**src/rtl/ad9122_spi_xfer_engine.sv**
```systemverilog
// AD9122 SPI transaction engine: serialises one write, read or delay command
// at a time onto the 3-wire SPI port (SCLK, SDIO split into out/in/dir, CS_N).
// Optional build macro SPI_4WIRE_EN: read data is taken from the separate SDO
// line and SDIO stays an output for the whole read.
module ad9122_spi_xfer_engine #(
  parameter int CLK_DIV  = 4,
  parameter int INFO_LEN = 8,
  parameter int DATA_LEN = 8,
  parameter int CS_GAP   = 4
) (
  input  logic                         clk_in,
  input  logic                         rst,
  input  logic                         i_valid,
  output logic                         o_ready,
  input  logic [1:0]                   i_mode_sel,
  input  logic [INFO_LEN+DATA_LEN-1:0] i_wr_infodata,
  input  logic [INFO_LEN-1:0]          i_rd_info,
  input  logic [15:0]                  i_delay_cnt,
  output logic [DATA_LEN-1:0]          o_rd_data,
  output logic                         o_sclk,
  output logic                         o_sda,
  output logic                         o_sda_dir,
  input  logic                         i_sda,
  input  logic                         i_sdo,
  output logic                         o_cs_n,
  output logic                         o_busy
);

  localparam int FRAME = INFO_LEN + DATA_LEN;
  localparam int PH_W  = $clog2(CLK_DIV);
  localparam int BIT_W = $clog2(FRAME);
  localparam int GAP_W = $clog2(CS_GAP);
  localparam int DLY_W = 16 + $clog2(2 * CLK_DIV) + 1;

  localparam logic [1:0] MODE_WR  = 2'b00;
  localparam logic [1:0] MODE_RD  = 2'b01;
  localparam logic [1:0] MODE_DLY = 2'b10;

  typedef enum logic [2:0] {
    IDLE, SHIFT_OUT, TURN, SHIFT_IN, CS_HOLD, DELAY, DONE, GAP
  } state_t;

  state_t              state, state_nxt;
  logic [1:0]          mode_q;
  logic [FRAME-1:0]    tx_sr;
  logic [DATA_LEN-1:0] rx_sr;
  logic [DATA_LEN-1:0] rd_data;
  logic [PH_W-1:0]     phase_cnt;
  logic                half;
  logic [BIT_W-1:0]    bit_cnt;
  logic [GAP_W-1:0]    gap_cnt;
  logic [DLY_W-1:0]    dly_cnt;
  logic [DLY_W-1:0]    dly_total;
  logic                phase_end;
  logic                is_rd;
  logic                sdi;

`ifdef SPI_4WIRE_EN
  logic unused_sda;
  assign sdi        = i_sdo;
  assign unused_sda = i_sda;
`else
  logic unused_sdo;
  assign sdi        = i_sda;
  assign unused_sdo = i_sdo;
`endif

  assign phase_end = (phase_cnt == PH_W'(CLK_DIV - 1));
  assign is_rd     = (mode_q == MODE_RD);
  assign dly_total = DLY_W'(i_delay_cnt) * DLY_W'(2 * CLK_DIV);

  // State register
  always_ff @(posedge clk_in) begin
    if (rst) state <= IDLE;
    else     state <= state_nxt;
  end

  // Next-state logic: each SPI bit is a low half then a high half of CLK_DIV cycles
  always_comb begin
    state_nxt = state;
    case (state)
      IDLE: begin
        if (i_valid) begin
          case (i_mode_sel)
            MODE_WR, MODE_RD: state_nxt = SHIFT_OUT;
            MODE_DLY:         state_nxt = (i_delay_cnt == 16'd0) ? DONE : DELAY;
            default:          state_nxt = DONE;
          endcase
        end
      end
      SHIFT_OUT: begin
        if (phase_end && half) begin
          if (is_rd && bit_cnt == BIT_W'(INFO_LEN - 1)) state_nxt = TURN;
          else if (bit_cnt == BIT_W'(FRAME - 1))        state_nxt = CS_HOLD;
        end
      end
      TURN:     if (phase_end) state_nxt = SHIFT_IN;
      SHIFT_IN: if (phase_end && half && bit_cnt == BIT_W'(FRAME - 1)) state_nxt = CS_HOLD;
      CS_HOLD:  if (phase_end) state_nxt = DONE;
      DELAY:    if (dly_cnt == DLY_W'(1)) state_nxt = DONE;
      DONE:     state_nxt = GAP;
      GAP:      if (gap_cnt == GAP_W'(CS_GAP - 1)) state_nxt = IDLE;
      default:  state_nxt = IDLE;
    endcase
  end

  // Shadow registers, phase/bit counters and shift registers
  always_ff @(posedge clk_in) begin
    if (rst) begin
      mode_q    <= MODE_WR;
      tx_sr     <= '0;
      rx_sr     <= '0;
      rd_data   <= '0;
      phase_cnt <= '0;
      half      <= 1'b0;
      bit_cnt   <= '0;
      gap_cnt   <= '0;
      dly_cnt   <= '0;
    end else begin
      case (state)
        IDLE: begin
          phase_cnt <= '0;
          half      <= 1'b0;
          bit_cnt   <= '0;
          gap_cnt   <= '0;
          if (i_valid) begin
            mode_q  <= i_mode_sel;
            tx_sr   <= (i_mode_sel == MODE_RD) ? {i_rd_info, {DATA_LEN{1'b0}}} : i_wr_infodata;
            dly_cnt <= dly_total - DLY_W'(1);
          end
        end
        SHIFT_OUT, TURN, SHIFT_IN: begin
          if (phase_end) begin
            phase_cnt <= '0;
            half      <= ~half;
            if (!half) begin
              // Low-to-high transition is the rising SCLK edge: sample read data here
              if (state != SHIFT_OUT) rx_sr <= {rx_sr[DATA_LEN-2:0], sdi};
            end else begin
              tx_sr <= {tx_sr[FRAME-2:0], 1'b0};
              if (bit_cnt != BIT_W'(FRAME - 1)) bit_cnt <= bit_cnt + BIT_W'(1);
            end
          end else begin
            phase_cnt <= phase_cnt + PH_W'(1);
          end
        end
        CS_HOLD: begin
          if (phase_end) begin
            phase_cnt <= '0;
            // Publish the read byte in the same cycle CS_N rises
            if (is_rd) rd_data <= rx_sr;
          end else begin
            phase_cnt <= phase_cnt + PH_W'(1);
          end
        end
        DELAY:   dly_cnt <= dly_cnt - DLY_W'(1);
        DONE:    gap_cnt <= '0;
        GAP:     gap_cnt <= gap_cnt + GAP_W'(1);
        default: phase_cnt <= '0;
      endcase
    end
  end

  // Output decode from state and datapath registers
  always_comb begin
    o_cs_n    = !(state inside {SHIFT_OUT, TURN, SHIFT_IN, CS_HOLD});
    o_sclk    = half && (state inside {SHIFT_OUT, TURN, SHIFT_IN});
    o_sda     = (state == SHIFT_OUT) && tx_sr[FRAME-1];
`ifdef SPI_4WIRE_EN
    o_sda_dir = 1'b1;
`else
    o_sda_dir = !(is_rd && (state inside {TURN, SHIFT_IN, CS_HOLD}));
`endif
    o_ready   = (state == DONE);
    o_busy    = (state != IDLE);
    o_rd_data = rd_data;
  end

endmodule

```
**config.mk**
```make
export PLATFORM = asap7
export DESIGN_NAME = ad9122_spi_xfer_engine
export DESIGN_NICKNAME = d
export VERILOG_FILES = /design/src/rtl/ad9122_spi_xfer_engine.sv
export SDC_FILE = /design/constraint.sdc
export NUM_CORES = 1
export LEC_CHECK = 0
export BUFFER_PORTS_ARGS = -buffer_cell BUFx4_ASAP7_75t_R
export CAP_MARGIN = 20
export CORE_MARGIN = 1
export CORE_UTILIZATION = 53
export CORNER = BC
export CTS_CLUSTER_SIZE = 24
export DETAILED_ROUTE_END_ITERATION = 8
export PLACE_DENSITY = 0.78
export SYNTH_ARGS = -nofsm -noshare
export SYNTH_HDL_FRONTEND = slang
export SYNTH_SLANG_ARGS = --single-unit
```
**constraint.sdc**
```tcl
# times in ps, capacitances in fF
create_clock -name clk_in -period 190 [get_ports clk_in]
set_clock_uncertainty 5 [all_clocks]
set_input_delay 9.5 -clock clk_in [delete_from_list [all_inputs] [get_ports clk_in]]
set_output_delay 9.5 -clock clk_in [all_outputs]
set_load 5 [all_outputs]
```
* Yosys cells after proc, flatten, opt, wreduce, memory -nomap -nowiden
Index checks and enable logic that the tools add are counted.
Storage, ports and cells: input port bits 47, output and inout port bits 14, flip-flop bits (word level) 66
Cells by class: reduce and logical (&&, ||, !) cells 31, bitwise logic cells 1, mux-type cells 28, equality and inequality tests 28, $add $sub $neg 5
Operators by type and width (count):
- $mux 16 | 4
- $pmux 20 s2 | 1
- $pmux 16 s2 | 1
- $mux 3 | 9
- $pmux 3 s8 | 1
- $eq 20x1->1 const B | 1
- $mux 20 | 1
- $ne 2x2->1 const B | 10
- $sub 19x1->20 const B | 1
- $sub 20x1->20 const B | 1
- $logic_not 16->1 | 1
- $eq 3x3->1 const B | 4
- $mux 4 | 3
- $reduce_and 4->1 | 3
- $reduce_bool 3->1 | 3
- $pmux 2 s2 | 2
- $pmux 4 s2 | 1
- $reduce_and 8->1 | 1
- $reduce_bool 2->1 | 4
- $eq 2x2->1 const B | 3
- $eq 3x2->1 const B | 2
- $logic_and 1x1->1 | 6
- $pmux 3 s2 | 1
- $reduce_and 2->1 | 3
- other kinds (21) | 26

* Longest topological paths before layout
Gate-level depths: netlist of run 1.
depth in word-level cells 5, mapped depth 8, depth with buffers taken out 5

* Least setup slack after synthesis of run 1
Ideal clock, no wire load.
path kind flip-flop to flip-flop, start register dly_cnt[8], end register dly_cnt[18], data arrival time 193.5 ps, setup time 15.2 ps, buffers on the path 0, cell stages (with the launch flop) 6, clock period less this slack 213.7 ps, slack -23.7 ps, path through DFFHQNx1 -> AND5x1 -> AND4x1 -> AND3x1 -> AND3x1 -> OA31x2
On the way: word-level cells in the longest chain between the ends 2
RTL lines:
- start, declared | RTL line 52 | logic [DLY_W-1:0] dly_cnt;
- start signal, assigned | RTL line 129 | dly_cnt <= dly_total - DLY_W'(1);
- start signal, assigned | RTL line 156 | DELAY: dly_cnt <= dly_cnt - DLY_W'(1);
- $sub 20x1->20 | RTL line 156
- $pmux 20 s2 | RTL line 120 | case (state)
Every way passes these cells. A chain may end at the register's enable or synchronous reset.

* Worst setup path in the final report of run 1
start register state[1], end output port o_sda_dir
On the way: word-level cells in the longest chain between the ends 4, elaborated cells between the ends (all ways) 6
RTL lines:
- start, declared | RTL line 43 | state_t state, state_nxt;
- start signal, assigned | RTL line 75 | else state <= state_nxt;
- $eq 3x2->1 / $eq 3x3->1 (equally long branches) | RTL line 172 | o_sda_dir = !(is_rd && (state inside {TURN, SHIFT_IN, CS_HOLD}));
- $reduce_bool 3->1 * | RTL line 172
- $logic_and 1x1->1 * | RTL line 172
- $logic_not 1->1 * | RTL line 172
- end, declared | RTL line 22 | output logic o_sda_dir,
Every way passes the cells marked *; elsewhere a longest branch is shown, timed or not.

==> results of run 1 <==
kinds of logic after synthesis:
group | Yosys count | share of synthesized area, %
and+or+nand+nor | 182 | 28.5
AOI/OAI and AO/OA | 143 | 27.7
buffers and inverters | 67 | 6.90
DFF | 66 | 32.9
xor gates and xnor gates | 14 | 3.91
registers in the layout (all words and copies together), names as in the netlist:
name / count
gap_cnt: 2
state: 3
bit_cnt: 4
dly_cnt: 20
half: 1
phase_cnt: 2
tx_sr: 16
rx_sr: 8
o_rd_data: 8
mode_q: 2
cells in the final DEF (no fill, tap or decap), drive strengths merged:
cell type,n
XOR2,6
OR4,7
AND2,16
XNOR2,8
OA211,40
OA21,22
BUF,186
INV,35
AND4,11
OA31,3
OR5,4
DFFHQN,66
AO31,1
OA22,2
AND3,34
OR3,21
AOI211,5
OR2,8
NAND3,1
AOI22,1
OAI22,2
AO221,4
AO32,3
OAI21,10
AOI21,12
AND5,5
NOR2,14
NOR3,1
NAND2,61
AO21,38
what timing repair did:
item                                   4_1_cts  5_1_grt
endpoints found under the hold margin       25        2
gates cloned                                 5        0
setup buffers                               12        1
setup endpoints to repair                   45       44
resized for setup                           44       12
hold buffers                                27        1
pin swaps                                   20        6
final cells by class:
cell class	count	area share [%]
clock inverter	2	0.240
tap	76	2.81
timing repair buffer	172	21.5
inverter	33	1.92
multi-input combinational	340	46.2
clock buffer	14	2.88
sequential	66	24.4
worst min-delay path by stage:
| stage | startpoint | to | slack, ps | cells past startpoint |
|---|---|---|---|---|
| 6_report | i_delay_cnt[5] | dly_cnt[9]$_SDFFE_PP0P_ | 4 | 4 |
| 5_1_grt | i_delay_cnt[5] | dly_cnt[9]$_SDFFE_PP0P_ | 0.4 | 4 |
| 4_1_cts | i_delay_cnt[8] | dly_cnt[12]$_SDFFE_PP0P_ | 0.2 | 4 |
| 3_5_place_dp | i_sda | rx_sr[0]$_SDFFE_PP0P_ | 33 | 2 |
| 3_3_place_gp | i_sda | rx_sr[0]$_SDFFE_PP0P_ | 33 | 2 |
| 2_1_floorplan | i_delay_cnt[0] | dly_cnt[3]$_SDFFE_PP0P_ | 14 | 3 |
stage by stage:
step / instance area, µm² / utilization, %
after detailed placement: 71.2 / 66.2
after floorplan: 59.2 / -
after global routing: 78.9 / 73.4
after CTS: 78.4 / 72.9
final: 78.9 / 73.4
after global placement: 71.2 / 66.2
worst register-to-register path, stage by stage (launching register included):
cell and delay (ps):
DFFHQNx2 49, BUFx3 18, BUFx6f 14, NOR2x2 13
OA211x2 30, AO221x2 31, NOR3x1 16, AO32x1 21
power by group through the flow:
stage / sequential [mW] / combinational (mW) / clock [mW]
after floorplan: 0.883 / 1.34 / 0
after global placement: 0.889 / 1.72 / 0
after detailed placement: 0.891 / 1.74 / 0
after CTS: 0.865 / 2.01 / 0.538
after global routing: 0.877 / 2.12 / 0.556
final: 0.869 / 2.05 / 0.536
metal layers:
layer,track usage [%],share of wire (%),vias to the layer above
M6,0,0,0
M3,21.6,49,282
M5,3.31,3.2,0
M1,-,-,1980
M4,2.40,9.9,41
M7,0,0,-
M2,23.7,38,2614
==> results.json, run 1 <==
{
  "clk_pin_slew_ps": 28,
  "m2_length_um": 495,
  "setup.worst_path.start": "state[1]$_SDFFE_PP0P_",
  "track_usage_pct": 10.5,
  "drive_gt1_share_pct": 50.4,
  "p_sw_mw": 1.25,
  "vias_per_cell": 6.99,
  "crit_family": "buffers and inverters",
  "multi_input_area_um2": 36.5,
  "ir_drop_v": 0.0187,
  "postSynthAreaPerCell_um2": 0.124,
  "combPwrFrac_pct": 59.3,
  "path_class": "flop to output port",
  "dr_wl_m4_um": 129,
  "cts_buffers": 9,
  "total_power_mw": 3.45,
  "wl_m3_um": 633,
  "synth_area_um2": 58.5,
  "reg2reg_to": "state[2]$_SDFFE_PP0P_",
  "cts_buffer_depth": 2,
  "setup_viol": 33,
  "grt_pass1_wl_mm": 2.11,
  "ys_top_cells_by_count": "66 x DFFHQNx1, 61 x NAND2x1, 40 x OA211x2",
  "row_count": 38,
  "worst_pin_slew_ps": 85.4,
  "synth-async-reset-ratio_pct": 0,
  "crit_arrival_ps": 190,
  "power.internal_mw": 2.20,
  "finalWorstSetupSlack_ps": -14.2,
  "port_buffers": 59,
  "path_depth": 6,
  "synth.distinct_cells": 35,
  "vias": 4917,
  "drt_pass1_iterations": 4,
  "avgRoutedWirePerCell_um": 1.85,
  "max_freq_mhz": 4900,
  "synth_flop_cell": "DFFHQNx1",
  "pre_cts_ws_ps": -14.7,
  "ff2ff_setup_slack_ps": -13,
  "overflow": 0,
  "post-dp-hpwl_um": 901,
  "layout_min_cycle_time_ps": 204,
  "dr.first_iter.drc_count": 155,
  "cp_common_cell": "BUFx6f",
  "clk_latency_ps": 47,
  "regArea_um2": 19.3,
  "yosysMostFrequentCell": "DFFHQNx1",
  "synth_area_leaders": "DFFHQNx1 33%, NAND2x1 9.1%, OA211x2 8.0%",
  "violations": "negative setup slack",
  "ioPinCount": 61,
  "finalHoldViolCount": 0,
  "cp_slowest_cell": "DFFHQNx2",
  "endpoint": "o_sda_dir",
  "worstHoldPathType": "input port to flop",
  "synth-seq-cells": 66,
  "worstPathCellList": "BUFx6f, BUFx6f, BUFx6f, OA21x2, OR3x1, BUFx6f",
  "syn_to_final_growth_pct": 34.9,
  "r2r_start": "state[2]$_SDFFE_PP0P_",
  "fin_cells": 703,
  "crit_fanout": 3,
  "nFillCells": 493,
  "routabilityCongestion": 0.538,
  "synth_nets": 519,
  "power.density_mw_per_mm2": 43700,
  "diodes": 0,
  "final_antenna_net_count": 0,
  "routed_wl_mm": 1.30,
  "crit_path_end_kind": "output port",
  "yosysSeqAreaShare_pct": 32.9,
  "clockPowerShare_pct": 15.5,
  "relSlewSlack_pct": 73.3,
  "ys_warn_count": 1,
  "swShare_pct": 36.1,
  "die-area_um2": 156,
  "die_h_um": 12.5,
  "grt_pass1_vias": 4713,
  "placed_cells": 642,
  "core_um2": 107,
  "drc": 0,
  "cp_data_required_time_ps": 176,
  "drv_slew": 0,
  "tns_ps": -207,
  "fin_crit_sh_pct": 107,
  "start_kind": "flop",
  "htree_levels": 3,
  "crit_buf_inv": 4,
  "synth_cells": 472,
  "seq_power_share_pct": 25.2,
  "synth.largest_area_cell": "DFFHQNx1",
  "num-nets-final": 669,
  "grt_setup_unrepaired": "yes",
  "p_leak_nw": 56.5,
  "cap_violations": 0,
  "cts_tree": "built",
  "cts_sinks": 66,
  "grt_max_degree": 27,
  "max_stage_delay_ps": 48,
  "hold_ws_ps": 3.77,
  "initial_utilization_pct": 54.4,
  "synth.top_cell.area_share_pct": 32.9,
  "root_buffer": "BUFx2",
  "status": "complete, but fails checks",
  "r2r_cells": 7,
  "die_w_um": 12.5
}
No activity file was read; power rests on OpenSTA's default activity.
==> inputs of run 2 (changes only) <==
Settings changed: CORE_ASPECT_RATIO set to 1.5, RECOVER_POWER set to 25.
==> results.json, run 2 (synthesis gave the netlist of run 1 again) <==
{
  "worstPathCellList": "BUFx6f, NAND2x2, OR2x2, OA21x2, OR3x1, BUFx6f",
  "cts_buffer_depth": 2,
  "start_kind": "flop",
  "r2r_start": "state[1]$_SDFFE_PP0P_",
  "final_common_cell": "BUFx3",
  "vias": 4992,
  "p_leak_nw": 57.5,
  "largest_reg_flops": 20,
  "crit_path_end_kind": "output port",
  "cts_tree": "built",
  "crit_family": "simple AND/OR/NAND/NOR gates",
  "wl_m3_um": 747,
  "ir_drop_v": 0.0114,
  "max_stage_delay_ps": 43,
  "cp_common_cell": "BUFx6f",
  "finalWorstSetupSlack_ps": -12.1,
  "initial_utilization_pct": 54.0,
  "avgRoutedWirePerCell_um": 1.80,
  "clk_pin_slew_ps": 17,
  "clk_latency_ps": 47,
  "r2r_cells": 7,
  "m2_length_um": 423,
  "hold_end": "dly_cnt[12]$_SDFFE_PP0P_",
  "status": "complete, but fails checks",
  "violations": "negative setup slack",
  "dr_wl_m4_um": 80,
  "cp_slowest_cell": "DFFHQNx1",
  "cts_buffers": 9,
  "reg2reg_to": "tx_sr[7]$_SDFFE_PP0P_",
  "top_regs": "dly_cnt: 20 flops, tx_sr: 16 flops",
  "fin_crit_sh_pct": 106,
  "track_usage_pct": 10.2,
  "hold_path.startpoint": "i_delay_cnt[8]",
  "vias_per_cell": 6.87,
  "syn_to_final_growth_pct": 37.7,
  "post-dp-hpwl_um": 961,
  "ioPinCount": 61,
  "final_cell_mix": "73 x BUFx3, 66 x DFFHQNx1, 63 x BUFx4",
  "dpl-instance-area_um2": 72.9,
  "layout_min_cycle_time_ps": 202,
  "routed_wl_mm": 1.31,
  "drive_gt1_share_pct": 50.1,
  "holdPathStages": 4,
  "pre_cts_ws_ps": -3.42,
  "worstHoldPathType": "input port to flop",
  "port_buffers": 59,
  "die_w_um": 10.6,
  "cap_violations": 0,
  "crit_buf_inv": 2,
  "grt_pass1_vias": 4858,
  "crit_fanout": 3,
  "grt_setup_unrepaired": "yes",
  "design_area_um2": 80.6,
  "cp_data_required_time_ps": 176,
  "fin_util_pct": 74.4,
  "row_count": 47,
  "setup_viol": 25,
  "drt_pass1_iterations": 4,
  "relSlewSlack_pct": 67.6,
  "worst_pin_slew_ps": 104,
  "root_buffer": "BUFx4",
  "grt_max_degree": 22,
  "regMostFlops": "dly_cnt",
  "cts_sinks": 66,
  "finalHoldViolCount": 0,
  "routabilityCongestion": 0.580,
  "overflow": 0,
  "tns_ps": -91.6,
  "num-nets-final": 675,
  "ff2ff_setup_slack_ps": -7,
  "htree_levels": 3,
  "die-area_um2": 157,
  "die_h_um": 14.9,
  "power.density_mw_per_mm2": 44800,
  "final_antenna_net_count": 0,
  "core_um2": 108,
  "max_freq_mhz": 4950,
  "dr.first_iter.drc_count": 68,
  "crit_arrival_ps": 188,
  "grt_pass1_wl_mm": 2.10,
  "diodes": 0,
  "path_class": "flop to output port",
  "drv_slew": 0,
  "drc": 0
}
run 2: cell count changes in the layout (fill, tap and decap cells not counted), sizes merged:
| cell | delta |
|---|---|
| BUF | +8 |
| INV | -2 |
run 2: layout make-up:
| cell class | count | area (µm²) |
|---|---|---|
| Clock buffer | 16 | 3.46 |
| Fill cell | 516 | 27.7 |
| Inverter | 33 | 1.50 |
| Multi-Input combinational cell | 340 | 36.2 |
| Sequential cell | 66 | 19.2 |
| Tap cell | 94 | 2.74 |
| Timing Repair Buffer | 178 | 17.4 |
run 2: routing by layer:
metal  up-vias  track usage [%]  share of wire (%)
M1        1992                -                  -
M2        2699             18.5                 32
M3         253             23.2                 57
M4          48             2.83                6.1
M5           0             4.32                4.4
M6           0                0                  0
M7           -                0                  0
run 2: how the worst max path moves through the flow:
stage | startpoint | to | slack (ps) | cells after the start
after floorplan | dly_cnt[6]$_SDFFE_PP0P_ | dly_cnt[18]$_SDFFE_PP0P_ | -8 | 5
after global placement | i_delay_cnt[4] | dly_cnt[14]$_SDFFE_PP0P_ | -2 | 6
after detailed placement | i_delay_cnt[4] | dly_cnt[14]$_SDFFE_PP0P_ | -3 | 6
after CTS | state[0]$_SDFFE_PP0P_ | o_sda_dir | -11 | 6
after global routing | state[0]$_SDFFE_PP0P_ | o_sda_dir | -17 | 6
final | state[0]$_SDFFE_PP0P_ | o_sda_dir | -12 | 6
run 2: metrics by stage:
stage / std cells / total power [mW] / hold slack, ps
6_report: 727 / 3.61 / 2.98
5_1_grt: 727 / 3.70 / 0.149
4_1_cts: 718 / 3.48 / 0.263
3_5_place_dp: 673 / 2.70 / 32.7
3_3_place_gp: 673 / 2.67 / 32.7
2_1_floorplan: 472 / 2.22 / 14.1
run 2: where the power goes:
group          switching (mW)  internal [mW]  total (mW)  leakage (nW)
clock network           0.213          0.509       0.722          3.28
logic                   0.917           1.11        2.03          43.5
registers               0.104          0.756       0.860          10.8
total                    1.23           2.37        3.61          57.5
run 2: timing repair:
action	4_1_cts	5_1_grt
gates resized for setup	19	18
endpoints found under the setup margin	6	36
hold endpoints to repair	21	1
pin swaps	5	5
gates cloned	0	3
setup buffers	6	5
hold buffers	25	1
run 2: worst reg2reg max path, stage by stage, from the launching register on:
cell and delay [ps]:
DFFHQNx1 44, BUFx3 19, AND3x2 28, BUFx6f 16
AO21x2 25, BUFx6f 22, AO21x1 13, AND3x1 18
